==> src/rtl/mdio_access_arbiter.sv <==
// Two-requester arbiter in front of a single MDIO master engine: round-robin grant, timeout guard, per-requester response.
// Optional MDIO_ARB_FIXED_PRIO_EN: requester 0 always wins contention (bring-up mode).
module mdio_access_arbiter #(
    parameter int TIMEOUT_CYC = 200_000,
    parameter int CNT_W       = 18
) (
    input  logic        clk,
    input  logic        rst_n,

    input  logic        req0_valid,
    output logic        req0_ready,
    input  logic        req0_wr,
    input  logic [4:0]  req0_phy_addr,
    input  logic [4:0]  req0_reg_addr,
    input  logic [15:0] req0_wdata,
    output logic        req0_done,
    output logic [15:0] req0_rdata,
    output logic        req0_err,

    input  logic        req1_valid,
    output logic        req1_ready,
    input  logic        req1_wr,
    input  logic [4:0]  req1_phy_addr,
    input  logic [4:0]  req1_reg_addr,
    input  logic [15:0] req1_wdata,
    output logic        req1_done,
    output logic [15:0] req1_rdata,
    output logic        req1_err,

    output logic        mdio_start,
    output logic        mdio_wr,
    output logic [4:0]  mdio_phy_addr,
    output logic [4:0]  mdio_reg_addr,
    output logic [15:0] mdio_wdata,
    input  logic        mdio_done,
    input  logic [15:0] mdio_rdata,
    input  logic        mdio_nack
);

    typedef enum logic [1:0] {IDLE, START, WAIT, RESP} state_t;

    localparam logic [CNT_W-1:0] TO_LAST = CNT_W'(TIMEOUT_CYC - 1);

    state_t            state_q, state_d;
    logic [CNT_W-1:0]  cnt_q, cnt_d;
    logic              last_grant_q, last_grant_d;
    logic              owner_q, owner_d;
    logic              wr_q, wr_d;
    logic [4:0]        phy_q, phy_d;
    logic [4:0]        reg_q, reg_d;
    logic [15:0]       wdata_q, wdata_d;
    logic [15:0]       rdata0_q, rdata0_d, rdata1_q, rdata1_d;
    logic              err0_q, err0_d, err1_q, err1_d;

    logic              any_valid;
    logic              sel;
    logic              cap_en;
    logic [15:0]       cap_rdata;
    logic              cap_err;

    assign any_valid = req0_valid | req1_valid;

`ifdef MDIO_ARB_FIXED_PRIO_EN
    assign sel = ~req0_valid;
`else
    // On contention the requester that did not win last time gets the grant.
    assign sel = (req0_valid && req1_valid) ? ~last_grant_q : ~req0_valid;
`endif

    assign req0_ready = rst_n && (state_q == IDLE) && any_valid && !sel;
    assign req1_ready = rst_n && (state_q == IDLE) && any_valid &&  sel;

    always_comb begin
        state_d      = state_q;
        cnt_d        = cnt_q;
        last_grant_d = last_grant_q;
        owner_d      = owner_q;
        wr_d         = wr_q;
        phy_d        = phy_q;
        reg_d        = reg_q;
        wdata_d      = wdata_q;
        rdata0_d     = rdata0_q;
        rdata1_d     = rdata1_q;
        err0_d       = err0_q;
        err1_d       = err1_q;
        cap_en       = 1'b0;
        cap_rdata    = 16'h0000;
        cap_err      = 1'b0;

        case (state_q)
            IDLE: begin
                if (any_valid) begin
                    owner_d      = sel;
                    last_grant_d = sel;
                    wr_d         = sel ? req1_wr       : req0_wr;
                    phy_d        = sel ? req1_phy_addr : req0_phy_addr;
                    reg_d        = sel ? req1_reg_addr : req0_reg_addr;
                    wdata_d      = sel ? req1_wdata    : req0_wdata;
                    state_d      = START;
                end
            end
            START: begin
                cnt_d   = '0;
                state_d = WAIT;
            end
            WAIT: begin
                cnt_d = cnt_q + 1'b1;
                // Engine completion takes precedence over a coincident timeout.
                if (mdio_done) begin
                    cap_en    = 1'b1;
                    cap_rdata = wr_q ? 16'h0000 : mdio_rdata;
                    cap_err   = mdio_nack;
                    state_d   = RESP;
                end else if (cnt_q == TO_LAST) begin
                    cap_en    = 1'b1;
                    cap_rdata = 16'hFFFF;
                    cap_err   = 1'b1;
                    state_d   = RESP;
                end
            end
            RESP: begin
                state_d = IDLE;
            end
            default: begin
                state_d = IDLE;
            end
        endcase

        if (cap_en) begin
            if (owner_q) begin
                rdata1_d = cap_rdata;
                err1_d   = cap_err;
            end else begin
                rdata0_d = cap_rdata;
                err0_d   = cap_err;
            end
        end
    end

    always_ff @(posedge clk) begin
        if (!rst_n) begin
            state_q      <= IDLE;
            cnt_q        <= '0;
            last_grant_q <= 1'b1;
            owner_q      <= 1'b0;
            wr_q         <= 1'b0;
            phy_q        <= 5'd0;
            reg_q        <= 5'd0;
            wdata_q      <= 16'h0000;
            rdata0_q     <= 16'h0000;
            rdata1_q     <= 16'h0000;
            err0_q       <= 1'b0;
            err1_q       <= 1'b0;
        end else begin
            state_q      <= state_d;
            cnt_q        <= cnt_d;
            last_grant_q <= last_grant_d;
            owner_q      <= owner_d;
            wr_q         <= wr_d;
            phy_q        <= phy_d;
            reg_q        <= reg_d;
            wdata_q      <= wdata_d;
            rdata0_q     <= rdata0_d;
            rdata1_q     <= rdata1_d;
            err0_q       <= err0_d;
            err1_q       <= err1_d;
        end
    end

    assign mdio_start    = (state_q == START);
    assign mdio_wr       = wr_q;
    assign mdio_phy_addr = phy_q;
    assign mdio_reg_addr = reg_q;
    assign mdio_wdata    = wdata_q;

    assign req0_done  = (state_q == RESP) && !owner_q;
    assign req1_done  = (state_q == RESP) &&  owner_q;
    assign req0_rdata = rdata0_q;
    assign req1_rdata = rdata1_q;
    assign req0_err   = err0_q;
    assign req1_err   = err1_q;

endmodule

==> config.mk <==
export PLATFORM = asap7
export DESIGN_NAME = mdio_access_arbiter
export DESIGN_NICKNAME = d
export VERILOG_FILES = /design/src/rtl/mdio_access_arbiter.sv
export SDC_FILE = /design/constraint.sdc
export NUM_CORES = 1
export LEC_CHECK = 0
export ABC_AREA = 1
export BUFFER_PORTS_ARGS = -buffer_cell BUFx2_ASAP7_75t_R
export CAP_MARGIN = 20
export CORE_MARGIN = 2.5
export CORE_UTILIZATION = 55
export CORNER = WC
export CTS_CLUSTER_SIZE = 16
export DETAILED_ROUTE_END_ITERATION = 8
export PLACE_DENSITY = 0.83
export SLEW_MARGIN = 20
export SYNTH_ARGS = -nofsm -noshare
export SYNTH_HDL_FRONTEND = slang
export SYNTH_SLANG_ARGS = --single-unit
==> constraint.sdc <==
# times in ps, capacitances in fF
create_clock -name clk -period 640 [get_ports clk]
set_input_delay 96 -clock clk [delete_from_list [all_inputs] [get_ports clk]]
set_output_delay 96 -clock clk [all_outputs]
set_load 1 [all_outputs]
==> run summary, run 1 <==
number of buffers added on ports: 141
Unique masters post-synth: 30
Clock Latency Late Sink: 94 ps
Place WS: 173.5 ps
Cells after Synth: 572
unrepaired setup endpoints after global routing: no
drt pass-1 iters: 4
first-pass GRT wire length: 2360 um
Placer Congestion: 0.5544
setup TNS: 0 ps
# hold bufs at CTS: 0
Final Setup Violations: 0
Primary FF master, synth: DFFHQNx1
Post-synth ARST share: 0
initial DRC count: 139
CTS tree: built
Vias/cell: 6.325
Cell Area, Synth: 69.75 sq um
post-detailed-route count of antenna-violating nets: 0
clock root cell: BUFx4
Tcrit/Tclk final: 0.7800
R2R Path End: req0_rdata[9]$_SDFFE_PN0P_
r2r startpoint: cnt_q[0]$_SDFFE_PN0P_
row count: 40
syn_area_per_cell: 0.1219 sq um
post-layout util: 0.6687
H-tree depth: 3
Post-CTS Setup Bufs: 0
Post-Syn Nets: 648
most common cell after layout, fill and taps aside: BUFx2
total chip power: 0.3164 mW
Combinational Power Share: 0.257
dpl cells: 739
R2R cell count: 9
Worst VDD drop: 3.134 mV
layout net count: 748
Psw: 0.09123 mW
Synth warnings: 1
WS Path Type: register to output pin
CORE AREA: 120.7 sq um
share of cells above drive strength 1: 0.4638
Initial Util: 0.5778
CP Max Fanout: 29
Power Density: 3919 nW/um^2
leakage: 1053 nW
CP Launch Type: register
Clock Power Share: 0.295
Worst slew margin: 0.3532
hpwl dp: 1219 um
worst hold path type: input port to register
Final Max Tran Viols: 0
Max-Cap Viols: 0
clock skew: 6.602 ps
# clock sinks: 83
I/O pin count: 142
largest net degree at the start of global routing: 55
Die Width: 16.26 um
Hold Path Stages: 4
r2r setup slk: 168 ps
routed vias: 4,788
number of global-route vias before repair: 4,691
CTS clk-pin slew, worst paths: 42 ps
cts repair resizes: 0
non-filler instance count after layout: 757
synthesis-stage register bit count: 83
Num CTS Buffers: 9
grt ovf: 0
area delta synth->final: 15.74%
fmax: 2003 MHz
sw frac: 0.2883
crit path time final: 499.2 ps
Pint: 0.2241 mW
Flop pwr share: 0.448
CP endpoint kind: output pin
wire per inst: 2.005 um
final worst setup slack: 140.8 ps
Seq/Total Area, Yosys: 0.3470
Crit. Startpoint: last_grant_q$_SDFFE_PN1P_
# diodes: 0
final WL: 1518 um
Die Span Y: 16.26 um
drt drc: 0
CP Data Arrival Time: 403 ps
maximum root-to-sink buffer count: 2
GRT Overall Usage: 0.06934
critical path data required time: 544 ps
final-report hold violation count: 0
hold_sp: mdio_nack
die area: 264.4 sq um
status: finished, final reports clean
commonest cells after routing, fill and taps aside: 146 x BUFx2, 86 x INVx1, 83 x DFFHQNx1, 54 x AO21x1, 45 x NAND2x1
worst hold path endpoint: req1_err$_SDFFE_PN0P_
measured slew at the worst slew-check pin: 207.0 ps
[state kept, by name, summed over array words and instances (netlist names)]
register	count
cnt_q	18
last_grant_q	1
mdio_phy_addr	5
mdio_reg_addr	5
mdio_wdata	16
mdio_wr	1
owner_q	1
req0_err	1
req0_rdata	16
req1_err	1
req1_rdata	16
state_q	2
[synth_stat cells, types with 6 or more instances]
cell,number,area share
NAND2x1,45,0.056
OAI21x1,38,0.064
INVx1,86,0.054
BUFx6f,6,0.013
OR3x1,7,0.0088
AND2x4,26,0.054
NOR2x2,33,0.069
AND2x2,39,0.049
DFFHQNx1,83,0.35
BUFx3,6,0.0075
OA211x2,32,0.054
NOR2x1,26,0.033
OA21x2,6,0.0088
AND3x1,8,0.010
BUFx2,48,0.050
AO21x1,54,0.068
[critical path, stage by stage (launching register included)]
cell	delay, ps
DFFHQNx1	90
AO21x1	36
BUFx2	86
AND3x1	61
BUFx2	36
[through the flow]
step / hold slack (ps) / cell area, sq um
floorplan: 75.71 / 69.75
global placement: 77.72 / 77.92
detailed placement: 79.43 / 77.92
CTS: 67.87 / 80.18
global route: 67.26 / 80.73
finish: 71.37 / 80.73
[area by class of cell]
| cell class | instances | area, sq um |
|---|---|---|
| fill | 664 | 39.99 |
| multi-input combinational | 336 | 36.35 |
| sequential | 83 | 24.20 |
| timing repair buffer | 151 | 11.52 |
| inverter | 91 | 4.068 |
| tap | 80 | 2.333 |
| clock buffer | 11 | 1.793 |
| clock inverter | 5 | 0.4666 |
[power by group through the flow]
stage | sequential, mW | combinational, mW | clock [mW]
final | 0.142 | 0.0813 | 0.0933
after global placement | 0.147 | 0.0796 | 0
after floorplan | 0.145 | 0.0682 | 0
after global routing | 0.142 | 0.0858 | 0.0976
after CTS | 0.142 | 0.0807 | 0.0942
after detailed placement | 0.147 | 0.0804 | 0
[cell families (layout without fill, tap and decap cells)]
| logic type | Yosys count | after routing | share of synthesized area |
|---|---|---|---|
| AND/OR/NAND/NOR | 197 | 197 | 0.3083 |
| buffers and inverters | 153 | 258 | 0.1319 |
| flip-flops | 83 | 83 | 0.3470 |
| AO/OA/AOI/OAI | 139 | 139 | 0.2128 |
[worst max-delay path by stage]
| stage | end | slack, ps |
|---|---|---|
| 2_1_floorplan | req0_rdata[10]$_SDFFE_PN0P_ | 239 |
| 3_3_place_gp | req0_rdata[9]$_SDFFE_PN0P_ | 187 |
| 3_5_place_dp | req0_rdata[9]$_SDFFE_PN0P_ | 173 |
| 4_1_cts | req1_ready | 137 |
| 5_1_grt | req1_ready | 119 |
| 6_report | req1_ready | 141 |
[metal layers]
| metal | wire length, um | GRT usage |
|---|---|---|
| M3 | 659 | 0.1257 |
| M6 | 0 | 0 |
| M7 | 0 | 0 |
| M5 | 142 | 0.04487 |
| M4 | 218 | 0.04520 |
| M2 | 497 | 0.1281 |
Power figures use the tool's default switching activity.
==> run 2, diff against run 1 <==
--- a/config.mk
+++ b/config.mk
@@ -9,11 +9,11 @@
 export BUFFER_PORTS_ARGS = -buffer_cell BUFx2_ASAP7_75t_R
 export CAP_MARGIN = 20
 export CORE_MARGIN = 2.5
-export CORE_UTILIZATION = 55
+export CORE_UTILIZATION = 54
 export CORNER = WC
 export CTS_CLUSTER_SIZE = 16
 export DETAILED_ROUTE_END_ITERATION = 8
-export PLACE_DENSITY = 0.83
+export PLACE_DENSITY = 0.82
 export SLEW_MARGIN = 20
 export SYNTH_ARGS = -nofsm -noshare
 export SYNTH_HDL_FRONTEND = slang
==> constraint.sdc (replaced) <==
# times in ps, capacitances in fF
create_clock -name clk -period 480 [get_ports clk]
set_input_delay 72 -clock clk [delete_from_list [all_inputs] [get_ports clk]]
set_output_delay 72 -clock clk [all_outputs]
set_load 1 [all_outputs]
==> run 2 against run 1 <==
Effect of this change: worst setup slack lost 110 ps; combinational power increased by 33%; sequential share of layout area about the same; cell area hardly changed; count of clock-buffer cells in the layout rose by 4; final cell count increased by 1.1%; utilization decreased by 2.3 points; first-iteration DRC count is 57% lower; wire length increased by 1.2%; via count decreased by 0.23%; clock power increased by 9%.
==> run summary, run 2 (synthesis results as in run 1) <==
status: finished, final reports clean
largest net degree at the start of global routing: 29 (-47%)
clock skew: 6.547 ps (-0.05537 ps)
drt drc: 0 (unchanged)
Initial Util: 0.5583 (-0.01949)
worst hold path type: input port to register
commonest cells after routing, fill and taps aside: 148 x BUFx2, 86 x INVx1, 83 x DFFHQNx1, 54 x AO21x1, 45 x NAND2x1
cts repair resizes: 0 (unchanged)
first-pass GRT wire length: 2397 um (+1.6%)
number of global-route vias before repair: 4,805 (+2.4%)
Power Density: 4945 nW/um^2 (+26%)
Worst slew margin: 0.3622 (+0.009009)
crit path time final: 450.2 ps
Max-Cap Viols: 0 (unchanged)
initial DRC count: 60 (-57%)
Post-CTS Setup Bufs: 0 (unchanged)
Top reg by flops: cnt_q
Die Width: 16.37 um (+0.64%)
Vias/cell: 6.244 (-1.3%)
routed vias: 4,777 (-0.23%)
sw frac: 0.2833 (-0.005012)
number of buffers added on ports: 141 (unchanged)
Flop pwr share: 0.474 (+0.026)
row count: 41 (+2.5%)
Clock Power Share: 0.256 (-0.039)
setup TNS: 0 ps (unchanged)
die area: 267.8 sq um (+1.3%)
unrepaired setup endpoints after global routing: no
most common cell after layout, fill and taps aside: BUFx2
CP Launch Type: register
Fillers: 677 (+2.0%)
GRT Overall Usage: 0.06944 (+0.00009879)
# hold bufs at CTS: 0 (unchanged)
Die Span Y: 16.37 um (+0.64%)
hpwl dp: 1251 um (+2.6%)
maximum root-to-sink buffer count: 2 (unchanged)
I/O pin count: 142 (unchanged)
Combinational Power Share: 0.270 (+0.013)
CP endpoint kind: register
critical path data required time: 552 ps (+8 ps)
measured slew at the worst slew-check pin: 204.1 ps (-2.883 ps)
H-tree depth: 3 (unchanged)
CORE AREA: 124.9 sq um (+3.5%)
CTS clk-pin slew, worst paths: 38 ps (-4 ps)
CP Max Fanout: 12 (-59%)
Num CTS Buffers: 9 (unchanged)
Placer Congestion: 0.5257 (-5.2%)
grt ovf: 0 (unchanged)
Psw: 0.1130 mW (+24%)
total chip power: 0.3989 mW (+26%)
Clock Latency Late Sink: 93 ps (about the same)
share of cells above drive strength 1: 0.4685 (+0.004710)
fmax: 2221 MHz
post-detailed-route count of antenna-violating nets: 0 (unchanged)
Tcrit/Tclk final: 0.9379
clock root cell: BUFx4
final WL: 1536 um (+1.2%)
layout net count: 755 (+0.94%)
area delta synth->final: 15.66% (about the same)
Pint: 0.2849 mW (+27%)
# diodes: 0 (unchanged)
CTS tree: built
Final Max Tran Viols: 0 (unchanged)
wire per inst: 2.008 um (+0.13%)
WS Path Type: register to register
final-report hold violation count: 0 (unchanged)
Final Setup Violations: 0 (unchanged)
leakage: 1051 nW (-0.21%)
drt pass-1 iters: 4 (unchanged)
max reg flops: 18 (unchanged)
CP Data Arrival Time: 522 ps (+119 ps)
Worst VDD drop: 3.227 mV (+3.0%)
# clock sinks: 83 (unchanged)
==> run 2: through the flow <==
step	setup slack, ps	hold WS [ps]	cell area (sq um)	instances	util
2_1_floorplan	78.77	75.71	69.75	572	-
3_3_place_gp	42.45	78.01	78.92	750	0.6317
3_5_place_dp	32.79	79.34	78.92	750	0.6317
4_1_cts	28.31	39.57	80.67	765	0.6457
5_1_grt	11.32	38.51	80.67	765	0.6457
6_report	29.82	41.66	80.67	765	0.6457
==> run 2: critical path, stage by stage (launching register included) <==
cell,delay (ps)
DFFHQNx1,106
INVx2,24
NAND2x2,28
NOR2x2,25
NAND2x2,36
OAI21x1,46
NAND3x2,61
BUFx6f,54
OAI21x1,26
NOR2x2,19
==> run 2: final cells by class <==
| type | instances | area, sq um | area share |
|---|---|---|---|
| Timing Repair Buffer | 158 | 11.91 | 0.1477 |
| Multi-Input combinational cell | 336 | 36.35 | 0.4506 |
| Clock buffer | 15 | 1.750 | 0.02169 |
| Tap cell | 82 | 2.391 | 0.02964 |
| Sequential cell | 83 | 24.20 | 0.3000 |
| Inverter | 91 | 4.068 | 0.05042 |
==> run 2: power by group through the flow <==
stage	Sequential (mW)	Combinational [mW]	Clock, mW
floorplan	0.193	0.0907	0
global placement	0.196	0.107	0
detailed placement	0.196	0.109	0
CTS	0.189	0.109	0.103
global route	0.190	0.114	0.108
finish	0.189	0.108	0.102
==> run 2: path summary, 6_finish.rpt <==
check | depth (start not counted) | slack (ps) | startpoint | end
min reg2reg | 1 | 79 | req0_err$_SDFFE_PN0P_ | req0_err$_SDFFE_PN0P_
max reg2reg | 9 | 30 | cnt_q[0]$_SDFFE_PN0P_ | req1_rdata[4]$_SDFFE_PN0P_
min | 3 | 42 | rst_n | cnt_q[14]$_SDFFE_PN0P_
max | 9 | 30 | cnt_q[0]$_SDFFE_PN0P_ | req1_rdata[4]$_SDFFE_PN0P_
==> run 2: metal layers <==
| layer | vias to the layer above | global-route usage | routed length (um) |
|---|---|---|---|
| M1 | 1987 | - | - |
| M2 | 2439 | 0.1295 | 511 |
| M3 | 261 | 0.1320 | 700 |
| M4 | 90 | 0.03912 | 184 |
| M5 | 0 | 0.04258 | 139 |
| M6 | 0 | 0 | 0 |
| M7 | - | 0 | 0 |
==> run 3, diff against run 2 <==
--- a/config.mk
+++ b/config.mk
@@ -6,14 +6,14 @@
 export NUM_CORES = 1
 export LEC_CHECK = 0
 export ABC_AREA = 1
-export BUFFER_PORTS_ARGS = -buffer_cell BUFx2_ASAP7_75t_R
 export CAP_MARGIN = 20
 export CORE_MARGIN = 2.5
-export CORE_UTILIZATION = 54
+export CORE_UTILIZATION = 55
 export CORNER = WC
 export CTS_CLUSTER_SIZE = 16
 export DETAILED_ROUTE_END_ITERATION = 8
-export PLACE_DENSITY = 0.82
+export DONT_BUFFER_PORTS = 1
+export PLACE_DENSITY = 0.73
 export SLEW_MARGIN = 20
 export SYNTH_ARGS = -nofsm -noshare
 export SYNTH_HDL_FRONTEND = slang
==> run 3 against run 2 <==
Effect of this change: via count is 10% lower; highest routed layer unchanged; sequential share of layout area up 3.8 points; combinational power shrank 18%; sequential power about the same; largest cell class unchanged; hold slack got worse by 27 ps; clock power rose by 45%; clock skew is 0.31 ps higher; maximum frequency up 0.26%; cell area fell by 11%; critical path depth down 6; final cell count shrank 18%; flip-flop and latch count stayed put.
==> run summary, run 3 (synthesis results as in run 1) <==
clock root cell: BUFx4
number of global-route vias before repair: 4,250 (-12%)
Critical path buffers and inverters: 1 (-1)
# clock sinks: 83 (unchanged)
clock skew: 6.857 ps (+0.3105 ps)
layout net count: 617 (-18%)
drt drc: 0 (unchanged)
Clock Latency Late Sink: 94 ps (about the same)
CP Launch Type: register
grt ovf: 0 (unchanged)
status: finished, final reports clean
CTS tree: built
Num CTS Buffers: 9 (unchanged)
R2R Path End: req0_rdata[7]$_SDFFE_PN0P_
post-layout util: 0.5936 (-0.05210)
maximum root-to-sink buffer count: 2 (unchanged)
Final Setup Violations: 0 (unchanged)
Min Hold Slack: 15.09 ps (-26.57 ps)
Die Span Y: 16.26 um (-0.64%)
crit path cell chain: AO21x1, BUFx2, AND3x1
R2R cell count: 9 (unchanged)
I/O pin count: 142 (unchanged)
crit path time final: 449.0 ps (-1.185 ps)
critical path's top delay family: flip-flops
wire per inst: 2.369 um (+18%)
drt pass-1 iters: 2 (-2)
Max-Cap Viols: 0 (unchanged)
Critical-path top delay cell: DFFHQNx1
worst hold path type: input port to register
largest net degree at the start of global routing: 42 (+45%)
hpwl dp: 1132 um (-9.5%)
share of cells above drive strength 1: 0.3352 (-0.1334)
die area: 264.4 sq um (-1.3%)
setup TNS: 0 ps (unchanged)
final WL: 1483 um (-3.5%)
cell area after layout: 71.66 sq um (-11%)
Power Density: 5935 nW/um^2 (+20%)
Post-CTS Setup Bufs: 0 (unchanged)
measured slew at the worst slew-check pin: 204.6 ps (+0.5163 ps)
fmax: 2227 MHz (+0.26%)
Place WS: 42.97 ps (+10.18 ps)
CP Max Fanout: 29 (+17)
placed instance area: 68.48 sq um (-13%)
post-detailed-route count of antenna-violating nets: 0 (unchanged)
number of buffers added on ports: 0 (-100%)
Largest stage delay, worst path: 90 ps (-16 ps)
Tcrit/Tclk final: 0.9354 (-0.002468)
Top reg by flops: cnt_q
H-tree depth: 3 (unchanged)
area delta synth->final: 2.738%
M4 wire length: 183 um (-0.54%)
Initial Util: 0.5778 (+0.01949)
worst hold path endpoint: owner_q$_SDFFE_PN0P_
critical path data required time: 408 ps (-144 ps)
# diodes: 0 (unchanged)
r2r setup slk: 36 ps (+6 ps)
CP endpoint kind: output pin
commonest cells after routing, fill and taps aside: 86 x INVx1, 83 x DFFHQNx1, 54 x AO21x1, 45 x NAND2x1, 39 x AND2x2
unrepaired setup endpoints after global routing: no
Die Width: 16.26 um (-0.64%)
Vias/cell: 6.859 (+9.8%)
Worst slew margin: 0.3606 (-0.001614)
most common cell after layout, fill and taps aside: INVx1
r2r startpoint: cnt_q[2]$_SDFFE_PN0P_
GRT Overall Usage: 0.06644 (-0.003007)
M3 routed WL: 632 um (-9.7%)
hold_sp: rst_n
Final Max Tran Viols: 0 (unchanged)
initial DRC count: 66 (+10%)
CORE AREA: 120.7 sq um (-3.4%)
max reg flops: 18 (unchanged)
row count: 40 (-2.4%)
leakage: 889.1 nW (-15%)
final-report hold violation count: 0 (unchanged)
Worst VDD drop: 3.231 mV (+0.12%)
Hold Path Stages: 2 (-1)
Fillers: 626 (-7.5%)
M2 WL: 501 um (-2.0%)
# hold bufs at CTS: 2 (+2)
final worst setup slack: 31.01 ps (+1.185 ps)
Placer Congestion: 0.5448 (+3.6%)
CP Data Arrival Time: 377 ps (-145 ps)
CTS clk-pin slew, worst paths: 39 ps (about the same)
WS Path Type: register to output pin
routed vias: 4,294 (-10%)
first-pass GRT wire length: 2224 um (-7.2%)
==> run 3: cell types whose count changed in the layout (fill, tap and decap cells not counted), sizes merged <==
cell and delta:
BUF -139, INV +2
==> run 3: worst max-delay path by stage <==
stage               depth (start not counted)                      start  slack, ps                          end
global route                                3  last_grant_q$_SDFFE_PN1P_          3                   req1_ready
detailed placement                          9      cnt_q[2]$_SDFFE_PN0P_         43   req0_rdata[7]$_SDFFE_PN0P_
floorplan                                   9      cnt_q[0]$_SDFFE_PN0P_         79  req0_rdata[10]$_SDFFE_PN0P_
CTS                                         3  last_grant_q$_SDFFE_PN1P_         21                   req1_ready
finish                                      3  last_grant_q$_SDFFE_PN1P_         31                   req1_ready
global placement                            9      cnt_q[2]$_SDFFE_PN0P_         51   req0_rdata[3]$_SDFFE_PN0P_
==> run 3: worst reg2reg max path, delay by kind of cell (launching register included) <==
family / cells / stage delay (ps)
buf+inv: 2 / 80
compound gates: 2 / 75
simple gates: 5 / 177
flops: 1 / 91
==> run 3: cell type report <==
type	instances	area, sq um	area share
Tap cell	80	2.333	0.03255
Sequential cell	83	24.20	0.3377
Clock buffer	14	2.639	0.03683
Inverter	91	4.068	0.05677
Clock inverter	2	0.1458	0.002035
Timing Repair Buffer	20	1.925	0.02686
Multi-Input combinational cell	336	36.35	0.5072
==> run 3: per-stage QoR <==
| stage | instances | power (mW) |
|---|---|---|
| 2_1_floorplan | 572 | 0.2839 |
| 3_3_place_gp | 606 | 0.2804 |
| 3_5_place_dp | 606 | 0.2812 |
| 4_1_cts | 624 | 0.4273 |
| 5_1_grt | 626 | 0.4380 |
| 6_report | 626 | 0.4253 |
==> run 3: layer usage <==
layer / GRT usage / part of all wire
M2: 0.1244 / 0.34
M3: 0.1170 / 0.43
M7: 0 / 0
M5: 0.05020 / 0.11
M6: 0 / 0
M4: 0.03883 / 0.12
==> run 3: where the power goes <==
| part | switching, mW | internal (mW) |
|---|---|---|
| logic | 0.0465 | 0.0413 |
| clock network | 0.0576 | 0.0904 |
| registers | 0.0101 | 0.179 |
